## src/rtl/wb_arb_pkg.sv

```systemverilog
// Shared writeback-result types and sizing helpers for the writeback arbiter,
// ROB completion path and issue-queue wakeup logic.
package wb_arb_pkg;

  localparam int unsigned INST_ID_BITS = 6;
  localparam int unsigned PRN_BITS     = 6;
  localparam int unsigned MAX_OPERANDS = 3;
  localparam int unsigned DATA_BITS    = 64;

  typedef struct packed {
    logic [INST_ID_BITS-1:0]                  inst_id;
    logic [MAX_OPERANDS-1:0][DATA_BITS-1:0]   data;
    logic [MAX_OPERANDS-1:0][PRN_BITS-1:0]    prn;
    logic [MAX_OPERANDS-1:0]                  prn_valid;
  } wb_result_t;

  // Index width for FU_COUNT requesters; never narrower than one bit.
  function automatic int unsigned fuc_bits(input int unsigned n);
    return (n < 2) ? 1 : $clog2(n);
  endfunction

endpackage

```

## src/rtl/wb_result_arbiter_if.sv

```systemverilog
// FU-result / writeback bus bundle. Optional WB_ARB_PERF_EN adds the
// per-FU conflict counters.
interface wb_result_arbiter_if #(
  parameter int unsigned FU_COUNT = 4
);
  import wb_arb_pkg::*;

  localparam int unsigned FUC_BITS = fuc_bits(FU_COUNT);

  logic [FU_COUNT-1:0]                                  fu_valid;
  logic [FU_COUNT-1:0]                                  fu_ready;
  logic [FU_COUNT-1:0][INST_ID_BITS-1:0]                fu_inst_id;
  logic [FU_COUNT-1:0][MAX_OPERANDS-1:0][DATA_BITS-1:0] fu_data;
  logic [FU_COUNT-1:0][MAX_OPERANDS-1:0][PRN_BITS-1:0]  fu_prn;
  logic [FU_COUNT-1:0][MAX_OPERANDS-1:0]                fu_prn_valid;
  logic                                                 wb_hold;
  logic                                                 wb_valid;
  logic [FUC_BITS-1:0]                                  wb_fu_idx;
  logic [INST_ID_BITS-1:0]                              wb_inst_id;
  logic [MAX_OPERANDS-1:0][DATA_BITS-1:0]               wb_data;
  logic [MAX_OPERANDS-1:0][PRN_BITS-1:0]                wb_prn;
  logic [MAX_OPERANDS-1:0]                              wb_enable;
`ifdef WB_ARB_PERF_EN
  logic [FU_COUNT-1:0][31:0]                            perf_conflict_cnt;
`endif

  // FU wrappers and commit side
  modport master (
    output fu_valid, fu_inst_id, fu_data, fu_prn, fu_prn_valid, wb_hold,
    input  fu_ready, wb_valid, wb_fu_idx, wb_inst_id, wb_data, wb_prn, wb_enable
`ifdef WB_ARB_PERF_EN
    , input perf_conflict_cnt
`endif
  );

  // Arbiter
  modport slave (
    input  fu_valid, fu_inst_id, fu_data, fu_prn, fu_prn_valid, wb_hold,
    output fu_ready, wb_valid, wb_fu_idx, wb_inst_id, wb_data, wb_prn, wb_enable
`ifdef WB_ARB_PERF_EN
    , output perf_conflict_cnt
`endif
  );

endinterface

```

## src/rtl/rr_picker.sv

```systemverilog
// Combinational round-robin picker: first set req bit scanning ptr, ptr+1, ... mod N.
module rr_picker #(
  parameter int unsigned N = 4,
  parameter int unsigned W = (N < 2) ? 1 : $clog2(N)
) (
  input  logic [N-1:0] req,
  input  logic [W-1:0] ptr,
  output logic         gnt_valid,
  output logic [W-1:0] gnt_idx
);

  logic [W-1:0] idx;

  always_comb begin
    gnt_valid = 1'b0;
    gnt_idx   = '0;
    idx       = '0;
    for (int unsigned off = 0; off < N; off++) begin
      idx = W'((32'(ptr) + off) % N);
      if (!gnt_valid && req[idx]) begin
        gnt_valid = 1'b1;
        gnt_idx   = idx;
      end
    end
  end

endmodule

```

## src/rtl/wb_result_arbiter.sv

```systemverilog
// Shares the PRF writeback / wakeup bus among FU_COUNT FUs via one-entry slots
// and a round-robin grant. Optional macro WB_ARB_PERF_EN adds perf_conflict_cnt.
module wb_result_arbiter
  import wb_arb_pkg::*;
#(
  parameter int unsigned FU_COUNT = 4
) (
  input  logic                 clk,
  input  logic                 rst,
  wb_result_arbiter_if.slave   bus
);

  localparam int unsigned FUC_BITS = fuc_bits(FU_COUNT);

  logic [FU_COUNT-1:0] slot_v;
  wb_result_t          slot_q [FU_COUNT];
  logic [FUC_BITS-1:0] rr_ptr;
  logic                pick_valid;
  logic [FUC_BITS-1:0] pick_idx;
  logic                grant_en;
  logic [FU_COUNT-1:0] grant;
  logic [FU_COUNT-1:0] ready;

  rr_picker #(.N(FU_COUNT), .W(FUC_BITS)) u_pick (
    .req       (slot_v),
    .ptr       (rr_ptr),
    .gnt_valid (pick_valid),
    .gnt_idx   (pick_idx)
  );

  // A granted slot frees up in the same cycle, so its FU can refill it back-to-back.
  always_comb begin
    grant_en = pick_valid & ~bus.wb_hold;
    grant    = '0;
    if (grant_en) grant[pick_idx] = 1'b1;
    ready        = ~slot_v | grant;
    bus.fu_ready = ready;
  end

  always_ff @(posedge clk) begin
    if (rst) begin
      slot_v         <= '0;
      rr_ptr         <= '0;
      bus.wb_valid   <= 1'b0;
      bus.wb_fu_idx  <= '0;
      bus.wb_inst_id <= '0;
      bus.wb_data    <= '0;
      bus.wb_prn     <= '0;
      bus.wb_enable  <= '0;
      for (int unsigned i = 0; i < FU_COUNT; i++) slot_q[i] <= '0;
    end else begin
      for (int unsigned i = 0; i < FU_COUNT; i++) begin
        if (bus.fu_valid[i] && ready[i]) begin
          slot_v[i]           <= 1'b1;
          slot_q[i].inst_id   <= bus.fu_inst_id[i];
          slot_q[i].data      <= bus.fu_data[i];
          slot_q[i].prn       <= bus.fu_prn[i];
          slot_q[i].prn_valid <= bus.fu_prn_valid[i];
        end else if (grant[i]) begin
          slot_v[i] <= 1'b0;
        end
      end

      bus.wb_valid <= grant_en;
      if (grant_en) begin
        bus.wb_fu_idx  <= pick_idx;
        bus.wb_inst_id <= slot_q[pick_idx].inst_id;
        bus.wb_data    <= slot_q[pick_idx].data;
        bus.wb_prn     <= slot_q[pick_idx].prn;
        bus.wb_enable  <= slot_q[pick_idx].prn_valid;
        rr_ptr         <= (pick_idx == FUC_BITS'(FU_COUNT - 1)) ? '0
                                                                 : pick_idx + FUC_BITS'(1);
      end else begin
        bus.wb_enable  <= '0;
      end
    end
  end

`ifdef WB_ARB_PERF_EN
  logic [FU_COUNT-1:0][31:0] conflict_cnt;

  always_ff @(posedge clk) begin
    if (rst) begin
      conflict_cnt <= '0;
    end else begin
      for (int unsigned i = 0; i < FU_COUNT; i++) begin
        if (slot_v[i] && !grant[i] && (conflict_cnt[i] != '1))
          conflict_cnt[i] <= conflict_cnt[i] + 32'd1;
      end
    end
  end

  always_comb bus.perf_conflict_cnt = conflict_cnt;
`endif

endmodule

```

## src/flat_wrapper.sv

```systemverilog
// flat-port wrapper written by rule: the top's interface ports become plain ports
module wb_result_arbiter_flat import wb_arb_pkg::*;
#(
  parameter int unsigned FU_COUNT = 4
)
  (clk, rst, bus_fu_valid, bus_fu_inst_id, bus_fu_data, bus_fu_prn, bus_fu_prn_valid, bus_wb_hold, bus_fu_ready, bus_wb_valid, bus_wb_fu_idx, bus_wb_inst_id, bus_wb_data, bus_wb_prn, bus_wb_enable);
  wb_result_arbiter_if #(.FU_COUNT(FU_COUNT)) bus_i ();
  input  logic clk;
  input  logic rst;
  input wire logic [$bits(bus_i.fu_valid)-1:0] bus_fu_valid;
  input wire logic [$bits(bus_i.fu_inst_id)-1:0] bus_fu_inst_id;
  input wire logic [$bits(bus_i.fu_data)-1:0] bus_fu_data;
  input wire logic [$bits(bus_i.fu_prn)-1:0] bus_fu_prn;
  input wire logic [$bits(bus_i.fu_prn_valid)-1:0] bus_fu_prn_valid;
  input wire logic [$bits(bus_i.wb_hold)-1:0] bus_wb_hold;
  output wire logic [$bits(bus_i.fu_ready)-1:0] bus_fu_ready;
  output wire logic [$bits(bus_i.wb_valid)-1:0] bus_wb_valid;
  output wire logic [$bits(bus_i.wb_fu_idx)-1:0] bus_wb_fu_idx;
  output wire logic [$bits(bus_i.wb_inst_id)-1:0] bus_wb_inst_id;
  output wire logic [$bits(bus_i.wb_data)-1:0] bus_wb_data;
  output wire logic [$bits(bus_i.wb_prn)-1:0] bus_wb_prn;
  output wire logic [$bits(bus_i.wb_enable)-1:0] bus_wb_enable;
  assign bus_i.fu_valid = bus_fu_valid;
  assign bus_i.fu_inst_id = bus_fu_inst_id;
  assign bus_i.fu_data = bus_fu_data;
  assign bus_i.fu_prn = bus_fu_prn;
  assign bus_i.fu_prn_valid = bus_fu_prn_valid;
  assign bus_i.wb_hold = bus_wb_hold;
  assign bus_fu_ready = bus_i.fu_ready;
  assign bus_wb_valid = bus_i.wb_valid;
  assign bus_wb_fu_idx = bus_i.wb_fu_idx;
  assign bus_wb_inst_id = bus_i.wb_inst_id;
  assign bus_wb_data = bus_i.wb_data;
  assign bus_wb_prn = bus_i.wb_prn;
  assign bus_wb_enable = bus_i.wb_enable;
  wb_result_arbiter #(.FU_COUNT(FU_COUNT)) u_core (.clk(clk), .rst(rst), .bus(bus_i));
endmodule
```

## config.mk

```make
export PLATFORM = ihp-sg13g2
export DESIGN_NAME = wb_result_arbiter_flat
export DESIGN_NICKNAME = d
export VERILOG_FILES = /design/src/rtl/wb_arb_pkg.sv /design/src/rtl/wb_result_arbiter_if.sv /design/src/rtl/rr_picker.sv /design/src/rtl/wb_result_arbiter.sv /design/src/flat_wrapper.sv
export SDC_FILE = /design/constraint.sdc
export NUM_CORES = 2
export LEC_CHECK = 0
export ABC_AREA = 1
export BUFFER_PORTS_ARGS = -buffer_cell sg13g2_buf_2
export CAP_MARGIN = 20
export CORE_ASPECT_RATIO = 1.2
export CORE_MARGIN = 30
export CORE_UTILIZATION = 58
export CTS_BUF_LIST = sg13g2_buf_8
export DETAILED_ROUTE_END_ITERATION = 8
export GPL_TIMING_DRIVEN = 1
export HOLD_SLACK_MARGIN = 0.02
export PLACE_DENSITY = 0.84
export SLEW_MARGIN = 10
export SYNTH_ARGS = -nofsm -noshare
export SYNTH_HDL_FRONTEND = slang
export SYNTH_SLANG_ARGS = --single-unit
```

## constraint.sdc

```tcl
create_clock -name clk -period 2.1 [get_ports clk]
set_input_delay 0.315 -clock clk [delete_from_list [all_inputs] [get_ports clk]]
set_output_delay 0.315 -clock clk [all_outputs]
set_load 0.1 [all_outputs]
```

After elaboration in Yosys (flattened, before gate mapping). Memory sizes are Yosys's and may differ from the RTL's. Index checks and enable logic that the tools add are counted.

Input port bits: 883. RAM bits: 876. Memories kept: 1. Word-level logic and storage cells: 122. Flip-flop bits (word level): 228. Output and inout port bits: 226.

Memory list: u_core.slot_q (words 4, bits a word 219, read ports 1, clocked after memory_dff 0, write ports 4, RTL line wb_result_arbiter.sv:16) `wb_result_t slot_q [FU_COUNT];`.

Bitwise operators: 21. Equality and inequality tests: 1. Magnitude comparators: 6. $add $sub $neg: 4. Mux-type cells: 58. Reduce and logical (&&, ||, !) cells: 16.

Operators with widths (count): 192-bit 2-to-1 mux (4); 18-bit 2-to-1 mux (4); 1-bit 2-to-1 mux (31); 6-bit 2-to-1 mux (4); 1-bit OR (16); 2-bit by 3-bit < comparator with 1-bit output (second input constant) (5); 3-bit 2-to-1 mux (4); 2-bit 2-to-1 mux (5); 1-bit binary-select mux with 2-bit select (4); 1-bit logical AND (8); 2-bit nonzero test (4); 2-bit by 1-bit adder with 2-bit output (second input constant) (2); 2-bit adder (second input constant) (2); 4-bit 2-to-1 mux (1); 4-bit inverter (1); 4-bit OR (1); 1-bit logical NOT (3); 1-bit demux with 2-bit select (1); 2-bit equality test (second input constant) (1); 2-bit by 1-bit >= comparator with 1-bit output (second input constant) (1); 1-bit inverter (2); 2-bit OR reduction (1); 1-bit AND (1).

Longest topological paths before layout.
Depth in word-level cells: 23. Mapped depth: 21. Gate-level depth less buffers: 14.

Modules after synthesis. A second synthesis with hierarchy kept.

Cell total of the unflattened synthesis: 6255. Area, all modules: 102591.3 um2.

Modules (own cells, without submodules): wb_result_arbiter (area an instance 102096.0 um2, cells each 6204, instances 1, seq. area each 54083.6 um2); rr_picker (area an instance 495.3 um2, cells each 51, instances 1, seq. area each 0.0 um2).

Least setup slack after synthesis. Ideal clock, no wire load.

Kind: reg-to-output. Start point: register u_core.rr_ptr[0]. End point: output bus_fu_ready[1]. Setup slack: 471 ps. Stages on the path, launching flop included: 14. Buffers on the path: 5. Data required time: 1785 ps. Data arrival time: 1314 ps. Path through: dfrbpq_1 > buf_8 > buf_16 > xnor2_1 > nor2_2 > nor2_2 > nand3_1 > nand2_1 > nor2b_2 > buf_8 > nand3_1 > nand2_2 > buf_8 > buf_2.

Word-level cells in the longest chain between the ends: 18. Elaborated cells on any way between the ends: 33. Classes of those cells: add/sub (3); order compare (2); mux (19); bitwise (2); reduce/logical (7).

RTL lines: start, declared (RTL line wb_result_arbiter.sv:17) `logic [FUC_BITS-1:0] rr_ptr;`; start signal, assigned (RTL line wb_result_arbiter.sv:71) `rr_ptr <= (pick_idx == FUC_BITS'(FU_COUNT - 1)) ? '0`; branches (longest 16 deep; another with 2-bit by 3-bit < comparator with 1-bit output); 4-bit 2-to-1 mux (*) (RTL line wb_result_arbiter.sv:35) `if (grant_en) grant[pick_idx] = 1'b1;`; 4-bit OR (*) (RTL line wb_result_arbiter.sv:36) `ready = ~slot_v | grant;`; end, declared (RTL line flat_wrapper.sv:16) `output wire logic [$bits(bus_i.fu_ready)-1:0] bus_fu_ready;`.

Mark *: on every way between the ends. The select of a mux whose other input is x is not followed.

==> results.yml <==
outcome:
  outcome: "finished, violations left"
  violations: "fanout limit, setup timing"
yosys:
  synth.cell_area_um2: 104000
  synth.avg_cell_area_um2: 16.5
  synthCells: 6302
  synth-simple-area-share: 0.331
  ys_seq_area_frac: 0.520
  ys.flop_type: "dfrbpq_1"
  ys_ff_latch: 1104
  ys_types: 25
  yosys_warnings: 1
  synth_top_area_cell: "dfrbpq_1"
  synth_compound_area_frac: 0.0425
  synthXorXnorAreaFrac: 0.000279
  synth.most_common_cell: "nand2_1"
  yosys-top-cells-count: "1545 x nand2_1, 1104 x dfrbpq_1, 1042 x nand3_1"
  synth_comb_area_leader: "simple AND/OR/NAND/NOR gates"
  synthTopCellsByArea: "dfrbpq_1 52%, nand2_1 11%, nand4_1 9.2%"
  synthMuxAreaShare: 0
  synth_top_cell_area_share: 0.520
setup_path:
  critPathCaptureType: "flip-flop"
  worstPathArrival_ns: 2.63
  r2r_slack_ns: -0.19
  r2r-end: "u_core.slot_q[0][45]"
  worstPathRequired_ns: 2.43
  rr_worst_depth: 19
  path_class: "reg2reg"
  cp_max_fo: 7
  start_kind: "flip-flop"
  timing.rr.start: "u_core.rr_ptr[0]"
timing:
  worst_slack_ns: -0.194
  hold_viol: 0
  drv_slew: 0
  tns_ns: -4.25
  rsz0062_at_grt: "true"
  worst_pin_slew_ns: 0.383
  relSlewSlack: 0.847
  period_minus_slack_ns: 2.29
  timing.final.crit_share: 1.09
  finalSetupViolations: 108
  drv_fanout: 1
  fin_worst_skew_ns: 0.0235
  timing.fmax_ghz: 0.436
routing:
  antenna_left: 0
  wl_per_cell_um: 45.3
  drt-total-wl_mm: 455
  via_per_inst: 7.40
  drc: 0
  drtIter0Drc: 11500
  vias: 74300
  first_pass_iters: 6
die:
  ios: 1109
  coreArea_um2: 178000
  die_y_um: 524
  dieArea_um2: 234000
  die_x_um: 447
  n_tap_cell: 0
  initial_core_util: 0.584
  rows: 122
cells_and_area:
  fillers: 5678
  regArea_um2: 54100
  multi_input_area_um2: 39200
  drive_above_1_share: 0.190
  final_area_um2: 143000
  final_cells: 10100
  synthToLayoutAreaGrowth_pct: 36.9
  nNetsFinal: 10900
clock_network:
  clk_pin_slew_ns: 0.04
  cts_tree: "done"
  ctsLongestPathBuffers: 4
  clk_latency_ns: 0.47
  htreeDepth: 5
  cts_num_sinks: 1104
  cts_buffers: 188
  ctsRootBufferMaster: "buf_8"
global_routing:
  grt_overflow: 0
  metal3_usage: 0.307
  antenna_found_initial: 3
  grt_max_degree: 17
  grt_usage: 0.218
  grt-busiest-layer: "Metal2"
  grt_pass1_vias: 64900
  grt_pass1_wl_mm: 572
  grt.metal2_usage: 0.501
  use_metal4: 0.0812
place:
  dp_slack_ns: -0.168
  postPlaceCellArea_um2: 122000
  routabilityCongestion: 0.667
  dp.final_hpwl_mm: 269
  dp_cells: 8989
  port_buffers: 1108
power_and_ir_drop:
  leakagePower_uw: 3.64
  ir_drop_mv: 14.7
  power_density_nw_per_um2: 555
worst_hold_path:
  holdPathStages: 3
  hold_start: "bus_fu_data[528]"
  hold_path.class: "in2reg"
  min_to: "u_core.slot_q[2][165]"
run:
  cap_violations: 0
-- worst max path at each step --
| stage | from | endpoint |
|---|---|---|
| after floorplan | u_core.rr_ptr[0] | bus_fu_ready[1] |
| after global placement | u_core.rr_ptr[0] | u_core.slot_q[3][75] |
| after detailed placement | u_core.rr_ptr[0] | u_core.slot_q[2][13] |
| after CTS | u_core.rr_ptr[0] | bus_fu_ready[0] |
| after global routing | u_core.slot_v[0] | bus_fu_ready[3] |
| final | u_core.rr_ptr[0] | u_core.slot_q[0][45] |
-- report_power, final --
group          switching [uW]  total [uW]  internal (uW)
registers                1830       34600          32800
logic                   21200       31200           9960
clock network            6330       13400           7020
total                   29400       79200          49800
-- critical path: stages, from the launching register on --
cell	delay, ns
dfrbpq_2	0.20
buf_8	0.09
inv_8	0.04
nand2_2	0.06
nand2_2	0.06
nand2_2	0.10
buf_1	0.09
nand3_1	0.06
nand3_1	0.10
nand2_2	0.07
buf_8	0.09
nand3_1	0.10
nand2_2	0.08
buf_8	0.10
buf_1	0.17
buf_8	0.14
buf_8	0.09
buf_1	0.16
nand4_1	0.23
nand2_1	0.13
-- stage by stage --
step	power [uW]	hold slack, ns	util
after floorplan	53200	0.267	-
after CTS	73500	0.0203	0.782
after global placement	59300	0.278	0.685
final	79200	0.103	0.800
after detailed placement	59900	0.281	0.685
after global routing	80600	0.00843	0.800
-- logic make-up after synthesis --
group / after synthesis
compound gates: 480
flops: 1104
buf+inv: 749
xor+xnor: 2
simple gates: 3966
other cells: 1
-- placed cells by master (no fill, tap or decap), drive strengths merged --
master       instances
tiehi             1104
inv                 49
nand3             1042
dlygate4sd3        813
xnor2                1
a22oi                6
xor2                 1
nand2             1590
nand4              876
antennanp            2
dfrbpq            1104
nor2               206
a21oi              222
buf               2531
nor3                34
o21ai              252
nor2b              218
-- routing by layer --
layer / share of wire / up-vias / wire length (um)
Metal1: - / 29200 / -
Metal2: 0.39 / 34100 / 176000
Metal3: 0.38 / 9985 / 172000
Metal4: 0.21 / 1026 / 97600
Metal5: 0.021 / - / 9610
-- area by class of cell --
cell class | instances | share of cell area
Clock inverter | 2 | 0.000178
Clock buffer | 199 | 0.0329
Inverter | 47 | 0.00192
Tie cell | 1104 | 0.0562
Timing Repair Buffer | 3145 | 0.255
Antenna cell | 2 | 0.0000764
Sequential cell | 1104 | 0.379
Multi-Input combinational cell | 4448 | 0.275
-- sequential cells by signal, summed over array words and instances, names as in the netlist, 2 cells and up --
name / cells
u_core.bus.wb_data: 192
u_core.bus.wb_enable: 3
u_core.bus.wb_fu_idx: 2
u_core.bus.wb_inst_id: 6
u_core.bus.wb_prn: 18
u_core.rr_ptr: 2
u_core.slot_q: 876
u_core.slot_v: 4
-- what timing repair did --
| action | in CTS | in global routing |
|---|---|---|
| endpoints found under the hold margin | 734 | 79 |
| setup buffers | 24 | 26 |
| setup endpoints to repair | 49 | 812 |
| hold buffers | 734 | 79 |
| pin swaps | 14 | 82 |
| gates resized for setup | 41 | 379 |
Note: power is estimated with default switching activity, not from simulation.
